--- src/rtl/ili9341_init_seq.sv ---
// ILI9341 power-up sequencer.
// Pulses the panel hardware reset, waits for the panel to settle, then walks
// a command ROM. Each ROM word is either a byte for the serial transmitter or
// a delay. A delay of zero is the end marker.
module ili9341_init_seq #(
    parameter int RST_LOW_CYCLES  = 160000,
    parameter int RST_WAIT_CYCLES = 1920000,
    parameter int DELAY_UNIT      = 16000,
    parameter int ADDR_BITS       = 8
) (
    input  logic                 clk,
    input  logic                 rst_n,
    input  logic                 start,
    output logic                 lcd_rst_n,
    output logic [ADDR_BITS-1:0] rom_addr,
    input  logic [9:0]           rom_data,
    output logic                 tx_valid,
    output logic                 tx_dc,
    output logic [7:0]           tx_data,
    input  logic                 tx_ready,
    output logic                 busy,
    output logic                 done
);

    localparam logic [2:0] S_IDLE     = 3'd0;
    localparam logic [2:0] S_RST_LOW  = 3'd1;
    localparam logic [2:0] S_RST_WAIT = 3'd2;
    localparam logic [2:0] S_FETCH    = 3'd3;
    localparam logic [2:0] S_DECODE   = 3'd4;
    localparam logic [2:0] S_SEND     = 3'd5;
    localparam logic [2:0] S_DELAY    = 3'd6;
    localparam logic [2:0] S_DONE     = 3'd7;

    // Delay product: 8-bit payload times DELAY_UNIT, one spare bit so it never overflows.
    localparam int PROD_W = 8 + $clog2(DELAY_UNIT) + 1;
    localparam int RL_W   = $clog2(RST_LOW_CYCLES + 1);
    localparam int RW_W   = $clog2(RST_WAIT_CYCLES + 1);
    localparam int MAX_RW = (RL_W > RW_W) ? RL_W : RW_W;
    localparam int CNT_W  = (MAX_RW > PROD_W) ? MAX_RW : PROD_W;

    logic [2:0]           state_q, state_d;
    logic [CNT_W-1:0]     cnt_q, cnt_d;
    logic [ADDR_BITS-1:0] rom_addr_q, rom_addr_d;
    logic                 tx_dc_q, tx_dc_d;
    logic [7:0]           tx_data_q, tx_data_d;

    logic                 addr_last;
    logic                 cnt_zero;
    logic [PROD_W-1:0]    delay_prod;

    assign addr_last  = &rom_addr_q;
    assign cnt_zero   = (cnt_q == '0);
    assign delay_prod = PROD_W'(rom_data[7:0]) * PROD_W'(DELAY_UNIT) - PROD_W'(1);

    // Next-state, counter, ROM address and transmit byte computation.
    always_comb begin
        state_d    = state_q;
        cnt_d      = cnt_q;
        rom_addr_d = rom_addr_q;
        tx_dc_d    = tx_dc_q;
        tx_data_d  = tx_data_q;
        case (state_q)
            S_IDLE: begin
                if (start) begin
                    state_d = S_RST_LOW;
                    cnt_d   = CNT_W'(RST_LOW_CYCLES - 1);
                end
            end
            S_RST_LOW: begin
                if (cnt_zero) begin
                    state_d = S_RST_WAIT;
                    cnt_d   = CNT_W'(RST_WAIT_CYCLES - 1);
                end else begin
                    cnt_d = cnt_q - CNT_W'(1);
                end
            end
            S_RST_WAIT: begin
                if (cnt_zero) begin
                    state_d    = S_FETCH;
                    rom_addr_d = '0;
                end else begin
                    cnt_d = cnt_q - CNT_W'(1);
                end
            end
            S_FETCH: begin
                state_d = S_DECODE;
            end
            S_DECODE: begin
                if (!rom_data[9]) begin
                    tx_dc_d   = rom_data[8];
                    tx_data_d = rom_data[7:0];
                    state_d   = S_SEND;
                end else if (rom_data[7:0] == 8'd0) begin
                    state_d = S_DONE;
                end else begin
                    cnt_d   = CNT_W'(delay_prod);
                    state_d = S_DELAY;
                end
            end
            S_SEND: begin
                // Last address without an end marker finishes instead of wrapping to 0.
                if (tx_ready) begin
                    if (addr_last) begin
                        state_d = S_DONE;
                    end else begin
                        rom_addr_d = rom_addr_q + ADDR_BITS'(1);
                        state_d    = S_FETCH;
                    end
                end
            end
            S_DELAY: begin
                if (cnt_zero) begin
                    if (addr_last) begin
                        state_d = S_DONE;
                    end else begin
                        rom_addr_d = rom_addr_q + ADDR_BITS'(1);
                        state_d    = S_FETCH;
                    end
                end else begin
                    cnt_d = cnt_q - CNT_W'(1);
                end
            end
            S_DONE: begin
                state_d = S_DONE;
            end
            default: begin
                state_d = S_IDLE;
            end
        endcase
    end

    // State registers with asynchronous active-low reset.
    always_ff @(posedge clk or negedge rst_n) begin
        if (!rst_n) begin
            state_q    <= S_IDLE;
            cnt_q      <= '0;
            rom_addr_q <= '0;
            tx_dc_q    <= 1'b0;
            tx_data_q  <= 8'd0;
        end else begin
            state_q    <= state_d;
            cnt_q      <= cnt_d;
            rom_addr_q <= rom_addr_d;
            tx_dc_q    <= tx_dc_d;
            tx_data_q  <= tx_data_d;
        end
    end

    assign lcd_rst_n = (state_q != S_RST_LOW);
    assign tx_valid  = (state_q == S_SEND);
    assign busy      = (state_q != S_IDLE) && (state_q != S_DONE);
    assign done      = (state_q == S_DONE);
    assign rom_addr  = rom_addr_q;
    assign tx_dc     = tx_dc_q;
    assign tx_data   = tx_data_q;

endmodule

--- config.mk ---
export PLATFORM = ihp-sg13g2
export DESIGN_NAME = ili9341_init_seq
export DESIGN_NICKNAME = d
export VERILOG_FILES = /design/src/rtl/ili9341_init_seq.sv
export SDC_FILE = /design/constraint.sdc
export NUM_CORES = 1
export LEC_CHECK = 0
export BUFFER_PORTS_ARGS = -buffer_cell sg13g2_buf_2
export CORE_UTILIZATION = 50
export CTS_CLUSTER_SIZE = 6
export DETAILED_ROUTE_END_ITERATION = 6
export HOLD_SLACK_MARGIN = 0.08
export PLACE_DENSITY = 0.68
export SYNTH_ARGS = -nofsm -noshare
export SYNTH_HDL_FRONTEND = slang
export SYNTH_SLANG_ARGS = --single-unit
export TNS_END_PERCENT = 20
--- constraint.sdc ---
create_clock -name clk -period 2.6 [get_ports clk]
set_input_delay 0.78 -clock clk [delete_from_list [all_inputs] [get_ports clk]]
set_output_delay 0.78 -clock clk [all_outputs]
set_load 0.02 [all_outputs]
==> results of run 1 <==
==> where the power goes <==
group / switching [mW] / internal, mW
clock network: 0.161 / 0.133
logic: 0.636 / 0.392
registers: 0.120 / 1.22
==> cell families (layout without fill, tap and decap cells) <==
| kind of cell | Yosys count | count (layout) |
|---|---|---|
| simple gates | 249 | 249 |
| compound gates | 167 | 167 |
| buf+inv | 74 | 141 |
| flops | 43 | 43 |
| xor+xnor | 29 | 29 |
| mux | 3 | 3 |
==> sequential cells by signal, indices dropped and copies added, names as in the netlist <==
name	count
tx_data	8
rom_addr	8
state_q	3
cnt_q	23
tx_dc	1
==> metal layers <==
| layer | routed length (µm) | up-vias | global-route usage, % |
|---|---|---|---|
| Metal1 | - | 2126 | - |
| Metal2 | 7460 | 1927 | 22.4 |
| Metal3 | 6200 | 178 | 12.3 |
| Metal4 | 983 | 0 | 0.387 |
| Metal5 | 0 | - | 0 |
==> synthesized netlist by cell type <==
cell      instances
and3_1            3
nor2_2            2
and2_1           13
buf_1            32
nand2b_2          1
mux2_1            3
nand2_1          55
or4_1             5
a22oi_1          27
nor4_1            5
nand2_2           1
or2_1            12
xnor2_1          22
dfrbpq_1         43
buf_8             2
nand2b_1         14
o21ai_1          81
a21oi_1          37
nor2b_1          17
nor4_2            1
or3_1             5
nor3_1           14
nor2_1           60
nand3_1          23
xor2_1            7
a221oi_1         13
buf_2            10
nand4_1          11
a21o_1            9
inv_1            25
buf_4             5
nand3b_1          7
==> final cells by class <==
type	instances	area [µm²]
Clock buffer	9	131
Timing Repair Buffer	102	820
Inverter	25	136
Clock inverter	5	27.2
Fill cell	784	5840
Sequential cell	43	2110
Multi-Input combinational cell	448	4330
==> path summary, 6_finish.rpt <==
kind                                             from                 endpoint  slack (ps)
min in group asynchronous                       rst_n    cnt_q[11]$_DFFE_PN0P_         740
max in group asynchronous                       rst_n   state_q[1]$_DFFE_PN0P_        1220
worst min register to register  cnt_q[22]$_DFFE_PN0P_    cnt_q[22]$_DFFE_PN0P_         280
worst max register to register   cnt_q[0]$_DFFE_PN0P_  rom_addr[2]$_DFFE_PN0P_         390
worst min-delay path            cnt_q[22]$_DFFE_PN0P_    cnt_q[22]$_DFFE_PN0P_         280
worst max-delay path                      rom_data[1]    cnt_q[18]$_DFFE_PN0P_         290
==> worst reg2reg max path, stage by stage, from the launching register on <==
cell and delay [ps]:
dfrbpq_1 220, or4_1 290, or4_1 280, nor4_2 230, and2_1 220, nand2_2 110
o21ai_1 190, nand2b_2 180, nor2_2 180, nand3_1 110, o21ai_1 90
==> stage by stage <==
step | instances | area (µm²) | total power [mW]
finish | 632 | 7550 | 2.66
global route | 632 | 7550 | 2.84
CTS | 632 | 7550 | 2.67
detailed placement | 618 | 7390 | 2.37
global placement | 618 | 7390 | 2.34
floorplan | 565 | 7010 | 2.07
==> results.md, run 1 <==
- # diodes: 0
- Clock Path Buffers: 2
- Compound-Gate Fraction of Synth Area: 23.8%
- FP Rows: 30
- Vias in the first global route: 3,998
- Most frequent cells in the layout: 81 x o21ai_1, 60 x nor2_1, 58 x buf_1
- Crit. End Element: flip-flop
- Peak supply drop: 0.00680 V
- Final Slew Violations: 0
- Post-route minimum period: 2310 ps
- Post-Route Setup TNS: 0 ps
- Detailed Route Iter0 Violations: 427
- Worst min path class: flip-flop to flip-flop
- Worst Path Buf+Inv: 4
- Least-Margin Pin Slew: 388 ps
- DP HPWL: 11,700 µm
- Final antenna-violating net count: 0
- Crit path depth: 14
- Starting Density: 52.4%
- Hold depth: 1
- Final wirelength: 14,600 µm
- Relative slew slack: 84.5%
- Status: complete, no violations
- Mux contribution to synthesized area: 0.776%
- Slowest CP cell: nor4_1
- Yosys top cell area share: 30.0%
- CP Launch Type: primary input
- CTS buffer count: 9
- Post_cts resized: 0
- Largest cells by area after synthesis: dfrbpq_1 30%, o21ai_1 10%, nor2_1 6.2%, nand2_1 5.7%, a21oi_1 4.8%
- CTS Root Cell: buf_4
- Reg2Reg Depth: 10
- Required @ worst endpoint: 2710 ps
- CP Class: primary input to flip-flop
- Endpoint arrival time on the critical path: 2430 ps
- Clock latency at the later pin of the worst-skew pair: 230 ps
- Place WS: 71.0 ps
- Tapcells: 0
- Core ar.: 0.0134 mm²
- Hold_ws: 281 ps
- RSZ-0062 raised after global routing: no
- Post-CTS Setup Repair Bufs: 0
- Main combinational cell family by area after synthesis: simple AND/OR/NAND/NOR gates
- Final clock skew: 6.32 ps
- Final GP Congestion: 0.520
- Mapped Cells: 565
- Post-route setup slack: 287 ps
- Global route total overflow: 0
- Die Span Y: 153 µm
- Post-Syn Nets: 579
- CP cell instances: buf_2 -> buf_2 -> buf_1 -> nand3b_1 -> o21ai_1 -> a22oi_1 -> nor2_1 -> a221oi_1 -> buf_1 -> o21ai_1 -> a221oi_1 -> nor4_1 -> or3_1 -> nand3_1
- # H-tree levels: 3
- Yosys cell types: 32
- Net count, final: 643
- Fmax: 432 MHz
- Drt drc: 0
- Clock transition at path regs: 50 ps
- Flops & latches, synth: 43
- Final worst path period share: 88.9%
- Via count: 4,231
- Setup-failing EPs final: 0
- XOR/XNOR Fraction of Synth Area: 6.00%
- Max-fanout violation count: 0
- Wire length per cell: 23.2 µm
- Via density: 6.69
- Maxcap violations: 0
- CP delay by family, top: simple AND/OR/NAND/NOR gates
- First-pass GRT wire length: 23,900 µm
- Synth Cell Area: 0.00701 mm²
- Area leader, netlist: dfrbpq_1
- PwrDens: 352 mW/mm²
- GRT Util Overall: 8.44%
- Final Hold Violating Endpoints: 0
- Most common cell after layout, fill and taps aside: o21ai_1
- Leak pwr: 393 nW
- CP max stage delay: 240 ps
- Die Wd: 153 µm
- Syn-to-layout area delta: 7.63%
- Port Buffers: 34
- # hold bufs at CTS: 0
- Register area share after synthesis: 30.0%
- Largest net degree at the start of global routing: 9
- YS warnings: 1
- Ratio of cells with drive above 1 in the final layout: 9.18%
- Drt pass-1 iters: 4
- Initial antenna violation count: 0
- Ports: 35
- Avg Cell Area, Syn: 12.4 µm²
- Utilization after layout: 56.4%
- Simple-Gate Fraction of Synth Area: 31.2%
- Clk sink count: 43
- Max FO, Critical Path: 8
- CTS tree: done
- Die area: 0.0235 mm²
Note: power is estimated with default switching activity, not from simulation.
==> inputs of run 2 (changes only) <==
--- a/config.mk
+++ b/config.mk
@@ -6,6 +6,7 @@
 export NUM_CORES = 1
 export LEC_CHECK = 0
 export BUFFER_PORTS_ARGS = -buffer_cell sg13g2_buf_2
+export CORE_ASPECT_RATIO = 1.1
 export CORE_UTILIZATION = 50
 export CTS_CLUSTER_SIZE = 6
 export DETAILED_ROUTE_END_ITERATION = 6
==> run 2 against run 1 <==
Register-to-register slack got worse by 90 ps. Sequential share of layout area down 0.21 points. Clock power down 2%. Sequential cell count did not move. Core utilization is 0.40 points lower. Final cell count up 0.63%. Global-route usage grew 0.26 points. Clock skew hardly changed. Design area increased by 0.75%. Highest routed layer is now Metal5.
==> results.md, run 2 (synthesis gave the netlist of run 1 again) <==
- Endpoint arrival time on the critical path: 2440 ps (about the same)
- Syn-to-layout area delta: 8.43%
- CTS Root Cell: buf_4
- Initial antenna violation count: 0 (unchanged)
- Relative slew slack: 84.4% (-0.16 points)
- Gate power share: 39.0% (+0.3 points)
- Final Hold Violating Endpoints: 0 (unchanged)
- CTS tree: done
- Final GP Congestion: 0.492 (-5.4%)
- CP max stage delay: 220 ps (-20 ps)
- Ports: 35 (unchanged)
- Max-fanout violation count: 0 (unchanged)
- # H-tree levels: 3 (unchanged)
- Via count: 4,228 (-0.071%)
- Maxcap violations: 0 (unchanged)
- Die Span Y: 159 µm (+3.8%)
- Clk sink count: 43 (unchanged)
- Tapcells: 0 (unchanged)
- Most common cell after layout, fill and taps aside: o21ai_1
- Slowest CP cell: o21ai_1
- Vias in the first global route: 4,009 (+0.28%)
- Status: complete, no violations
- Final Slew Violations: 0 (unchanged)
- Clock latency at the later pin of the worst-skew pair: 230 ps (about the same)
- Least-Margin Pin Slew: 392 ps (+3.89 ps)
- Post-route minimum period: 2340 ps (+24.9 ps)
- CP startpoint: rom_data[3]
- NetSw: 0.914 mW (-0.35%)
- Ratio of cells with drive above 1 in the final layout: 8.96% (-0.21 points)
- Port Buffers: 34 (unchanged)
- Hold depth: 1 (unchanged)
- Most used cell, CP: xnor2_1
- Drt drc: 0 (unchanged)
- Place WS: 52.8 ps (-18.2 ps)
- FP Rows: 32 (+6.7%)
- PwrDens: 350 mW/mm² (-0.71%)
- DP HPWL: 12,000 µm (+2.6%)
- Max reg flops: 23 (unchanged)
- Final Power: 2.66 mW (about the same)
- Placed Cells: 622 (+0.65%)
- Leak pwr: 399 nW (+1.6%)
- Most frequent cells in the layout: 81 x o21ai_1, 63 x buf_1, 60 x nor2_1
- RSZ-0062 raised after global routing: no
- Global route total overflow: 0 (unchanged)
- Placed Area: 0.00745 mm² (+0.76%)
- Crit path depth: 11 (-3)
- Hold_ws: 276 ps (-5.64 ps)
- CTS buffer count: 9 (unchanged)
- Core ar.: 0.0136 mm² (+1.5%)
- Starting Density: 51.6% (-0.76 points)
- RR Startpoint: cnt_q[0]$_DFFE_PN0P_
- Wire length per cell: 23.5 µm (+1.6%)
- Worst Path Buf+Inv: 3 (-1)
- CP Launch Type: primary input
- Die Wd: 148 µm (-3.6%)
- GRT Util Overall: 8.70% (+0.26 points)
- Min-delay src: cnt_q[22]$_DFFE_PN0P_
- Largest net degree at the start of global routing: 9 (unchanged)
- CP cell instances: buf_2 -> buf_1 -> nor2b_1 -> a221oi_1 -> o21ai_1 -> xnor2_1 -> xnor2_1 -> inv_1 -> nor4_1 -> or3_1 -> nand3_1
- CP delay by family, top: simple AND/OR/NAND/NOR gates
- Clock Path Buffers: 2 (unchanged)
- # diodes: 0 (unchanged)
- Worst min path class: flip-flop to flip-flop
- Reg2Reg Depth: 10 (unchanged)
- Final clock skew: 6.29 ps (-0.0312 ps)
- Post_cts resized: 0 (unchanged)
- Sw frac: 34.3% (-0.13 points)
- First-pass GRT wire length: 24,300 µm (+1.9%)
- Final std cells w/o fill: 636 (+0.63%)
- Final antenna-violating net count: 0 (unchanged)
- Final worst path period share: 89.9% (+0.96 points)
- # hold bufs at CTS: 0 (unchanged)
- Peak supply drop: 0.00661 V (-2.7%)
- Biggest register: cnt_q
- Final Cell Area: 0.00760 mm² (+0.75%)
- Post-Route Setup TNS: 0 ps (unchanged)
- Post-route setup slack: 263 ps (-24.9 ps)
- Detailed Route Iter0 Violations: 420 (-1.6%)
- Max FO, Critical Path: 8 (unchanged)
- CP Class: primary input to flip-flop
- Required @ worst endpoint: 2700 ps (about the same)
- Net count, final: 647 (+0.62%)
- Utilization after layout: 56.0% (-0.40 points)
- Clock transition at path regs: 40 ps (about the same)
- Internal Power: 1.75 mW (+0.24%)
- Drt pass-1 iters: 5 (+1)
- Final wirelength: 15,000 µm (+2.3%)
- Setup-failing EPs final: 0 (unchanged)
- Die area: 0.0235 mm² (about the same)
- Crit. End Element: flip-flop
- Sequential power share: 50.2% (about the same)
- Fmax: 428 MHz (-1.1%)
- Via density: 6.65 (-0.70%)
- Clk network pwr share: 10.8% (-0.3 points)
- Post-CTS Setup Repair Bufs: 0 (unchanged)
## run 2: power by group through the flow
stage	Sequential [mW]	Combinational [mW]	Clock [mW]
2_1_floorplan	1.35	0.720	0
3_3_place_gp	1.34	1.01	0
3_5_place_dp	1.35	1.03	0
4_1_cts	1.34	1.03	0.295
5_1_grt	1.36	1.16	0.325
6_report	1.34	1.04	0.287
## run 2: final cells by class
type,instances,area [µm²]
clock buffers,9,131
clock inverters,5,27.2
fillers,815,5980
inverters,25,136
multi-input cells,448,4330
flip-flops and latches,43,2110
repair buffers,106,876
## run 2: layer usage
| layer | GRT usage (%) | up-vias | routed length [µm] |
|---|---|---|---|
| Metal5 | 0 | - | 3 |
| Metal4 | 0.363 | 2 | 882 |
| Metal3 | 12.1 | 159 | 6080 |
| Metal2 | 23.7 | 1923 | 8000 |
| Metal1 | - | 2144 | - |
## run 2: final timing paths
check | endpoint | slack (ps)
hold reg to reg | cnt_q[22]$_DFFE_PN0P_ | 280
max in group asynchronous | cnt_q[5]$_DFFE_PN0P_ | 1270
setup / recovery | cnt_q[18]$_DFFE_PN0P_ | 260
hold / removal | cnt_q[22]$_DFFE_PN0P_ | 280
min in group asynchronous | rom_addr[2]$_DFFE_PN0P_ | 770
setup reg to reg | rom_addr[2]$_DFFE_PN0P_ | 300
## run 2: worst register-to-register path: cells and delay by family, from the launching register on
family / cells / stage delay (ps)
AO/OA/AOI/OAI: 2 / 320
flip-flops: 1 / 220
AND/OR/NAND/NOR: 8 / 1620
==> inputs of run 3 (changes only) <==
--- a/config.mk
+++ b/config.mk
@@ -6,12 +6,14 @@
 export NUM_CORES = 1
 export LEC_CHECK = 0
 export BUFFER_PORTS_ARGS = -buffer_cell sg13g2_buf_2
+export CELL_PAD_IN_SITES_DETAIL_PLACEMENT = 0
+export CELL_PAD_IN_SITES_GLOBAL_PLACEMENT = 2
 export CORE_ASPECT_RATIO = 1.1
-export CORE_UTILIZATION = 50
+export CORE_UTILIZATION = 38
 export CTS_CLUSTER_SIZE = 6
 export DETAILED_ROUTE_END_ITERATION = 6
 export HOLD_SLACK_MARGIN = 0.08
-export PLACE_DENSITY = 0.68
+export PLACE_DENSITY = 0.81
 export SYNTH_ARGS = -nofsm -noshare
 export SYNTH_HDL_FRONTEND = slang
 export SYNTH_SLANG_ARGS = --single-unit
==> run 3 against run 2 <==
Via count increased by 0.99%. Critical path depth increased by 3. Setup slack got worse by 69 ps. Critical path type unchanged.
==> results.md, run 3 (synthesis gave the netlist of run 1 again) <==
- Status: complete, no violations
- Final worst path period share: 92.6% (+2.7 points)
- Clock latency at the later pin of the worst-skew pair: 180 ps (-50 ps)
- Metal4 Use GR: 0.139% (-0.22 points)
- Global Route Metal2 Usage: 20.7% (-3.0 points)
- FP Rows: 37 (+16%)
- Setup-failing EPs final: 0 (unchanged)
- FF-to-FF End: rom_addr[2]$_DFFE_PN0P_
- Most common cell after layout, fill and taps aside: o21ai_1
- CTS tree: done
- # diodes: 0 (unchanged)
- Vias in the first global route: 4,086 (+1.9%)
- Port Buffers: 34 (unchanged)
- CP Class: primary input to flip-flop
- DP HPWL: 12,700 µm (+6.2%)
- Reg2Reg Depth: 10 (unchanged)
- First-pass GRT wire length: 25,700 µm (+5.8%)
- Detail Route Metal4 WL: 861 µm (-2.4%)
- Final GP Congestion: 0.468 (-4.8%)
- Endpoint arrival time on the critical path: 2450 ps (about the same)
- Clock transition at path regs: 30 ps (about the same)
- Crit. End Element: flip-flop
- Ratio of cells with drive above 1 in the final layout: 9.20% (+0.24 points)
- Max-fanout violation count: 0 (unchanged)
- Metal3 GRT Util: 10.7% (-1.3 points)
- CP delay by family, top: simple AND/OR/NAND/NOR gates
- Required @ worst endpoint: 2650 ps (-50 ps)
- Syn-to-layout area delta: 10.3%
- Hold_ws: 278 ps (+2.43 ps)
- Footprint of the multi-input gates: 0.00433 mm² (unchanged)
- Biggest register: cnt_q
- Final Power: 2.83 mW (+6.2%)
- Post-CTS Setup Repair Bufs: 0 (unchanged)
- Initial antenna violation count: 0 (unchanged)
- Tapcells: 0 (unchanged)
- GR peak layer: Metal2
- Detailed Route Iter0 Violations: 314 (-25%)
- Reg-to-reg setup timing slack: 320 ps (+20 ps)
- Core ar.: 0.0181 mm² (+33%)
- Final clock skew: 3.84 ps (-2.45 ps)
- RSZ-0062 raised after global routing: no
- Max FO, Critical Path: 8 (unchanged)
- Die Wd: 165 µm (+11%)
- Hold depth: 1 (unchanged)
- # H-tree levels: 3 (unchanged)
- Drt pass-1 iters: 4 (-1)
- Placed Area: 0.00750 mm² (+0.68%)
- CTS buffer count: 9 (unchanged)
- Final Cell Area: 0.00774 mm² (+1.7%)
- Slowest CP cell: nor2_1
- Ports: 35 (unchanged)
- Leak pwr: 664 nW (+66%)
- Metal2 Wirelength: 8520 µm (+6.5%)
- Worst min path class: flip-flop to flip-flop
- Clk sink count: 43 (unchanged)
- Clock Path Buffers: 2 (unchanged)
- Post_cts resized: 0 (unchanged)
- Die area: 0.0292 mm² (+24%)
- CP max stage delay: 170 ps (-50 ps)
- PwrDens: 365 mW/mm² (+4.3%)
- Largest net degree at the start of global routing: 9 (unchanged)
- Net count, final: 652 (+0.77%)
- Global route total overflow: 0 (unchanged)
- Via count: 4,270 (+0.99%)
- Endpoint, Worst Hold: cnt_q[22]$_DFFE_PN0P_
- Final antenna-violating net count: 0 (unchanged)
- Relative slew slack: 85.1% (+0.70 points)
- Fill count: 1,201 (+47%)
- Final Hold Violating Endpoints: 0 (unchanged)
- CP Launch Type: primary input
- DR WL Metal3: 6620 µm (+8.9%)
- Final wirelength: 16,000 µm (+6.9%)
- Drt drc: 0 (unchanged)
- Most frequent cells in the layout: 81 x o21ai_1, 66 x buf_1, 60 x nor2_1
- Max reg flops: 23 (unchanged)
- Post-Route Setup TNS: 0 ps (unchanged)
- Sequential cell area: 0.00211 mm² (unchanged)
- GRT Util Overall: 7.63% (-1.1 points)
- Fmax: 416 MHz (-2.9%)
- # hold bufs at CTS: 0 (unchanged)
- Via density: 6.66 (+0.21%)
- CP cell instances: buf_2 -> buf_8 -> buf_1 -> nor2_1 -> nand3_1 -> nand4_1 -> nor2_1 -> buf_1 -> o21ai_1 -> xnor2_1 -> nand4_1 -> a21oi_1 -> nor3_1 -> o21ai_1
- Peak supply drop: 0.00758 V (+15%)
- Starting Density: 38.8% (-13 points)
- Wire length per cell: 25.0 µm (+6.1%)
- Maxcap violations: 0 (unchanged)
- CTS Root Cell: buf_8
- Min-delay src: cnt_q[22]$_DFFE_PN0P_
- Worst Path Buf+Inv: 4 (+1)
- Die Span Y: 177 µm (+11%)
- Post-route minimum period: 2410 ps (+69.1 ps)
- RR Startpoint: cnt_q[1]$_DFFE_PN0P_
- Least-Margin Pin Slew: 374 ps (-17.6 ps)
- Final Slew Violations: 0 (unchanged)
==> run 3: cell count changes in the layout (fill, tap and decap cells not counted) <==
| cell | delta |
|---|---|
| buf_1 | +3 |
| buf_4 | -7 |
| buf_8 | +9 |
==> run 3: metal layers <==
metal   share of wire, %  up-vias
Metal5                 0        -
Metal4               5.4        0
Metal3                41      138
Metal2                53     1978
Metal1                 -     2154
==> run 3: area by class of cell <==
| class | instances | share of cell area [%] |
|---|---|---|
| Multi-Input combinational cell | 448 | 55.9 |
| Sequential cell | 43 | 27.2 |
| Timing Repair Buffer | 111 | 12.0 |
| Clock buffer | 9 | 2.74 |
| Inverter | 25 | 1.76 |
| Clock inverter | 5 | 0.352 |
==> run 3: how the worst max path moves through the flow <==
stage | to | startpoint | cells past startpoint
5_1_grt | cnt_q[21]$_DFFE_PN0P_ | rom_data[3] | 11
2_1_floorplan | cnt_q[17]$_DFFE_PN0P_ | rom_data[1] | 11
3_3_place_gp | cnt_q[18]$_DFFE_PN0P_ | rom_data[3] | 13
3_5_place_dp | cnt_q[17]$_DFFE_PN0P_ | rom_data[3] | 13
6_report | cnt_q[21]$_DFFE_PN0P_ | rom_data[3] | 14
4_1_cts | cnt_q[17]$_DFFE_PN0P_ | rom_data[3] | 13
==> run 3: worst reg2reg max path, delay by kind of cell, from the launching register on <==
kind,cells,stage delay (ps)
simple gates,8,1640
flops,1,220
compound gates,2,280
==> run 3: stage by stage <==
stage	setup slack [ps]	cells	util (%)
6_report	193	641	42.8
3_5_place_dp	36.8	627	41.5
3_3_place_gp	73.2	627	41.5
5_1_grt	48.4	641	42.8
2_1_floorplan	268	565	-
4_1_cts	222	641	42.8
==> run 3: power breakdown <==
part           internal, mW  switching [mW]
Combinational         0.396           0.645
Sequential             1.22           0.119
Clock                 0.260           0.182
Total                  1.88           0.947
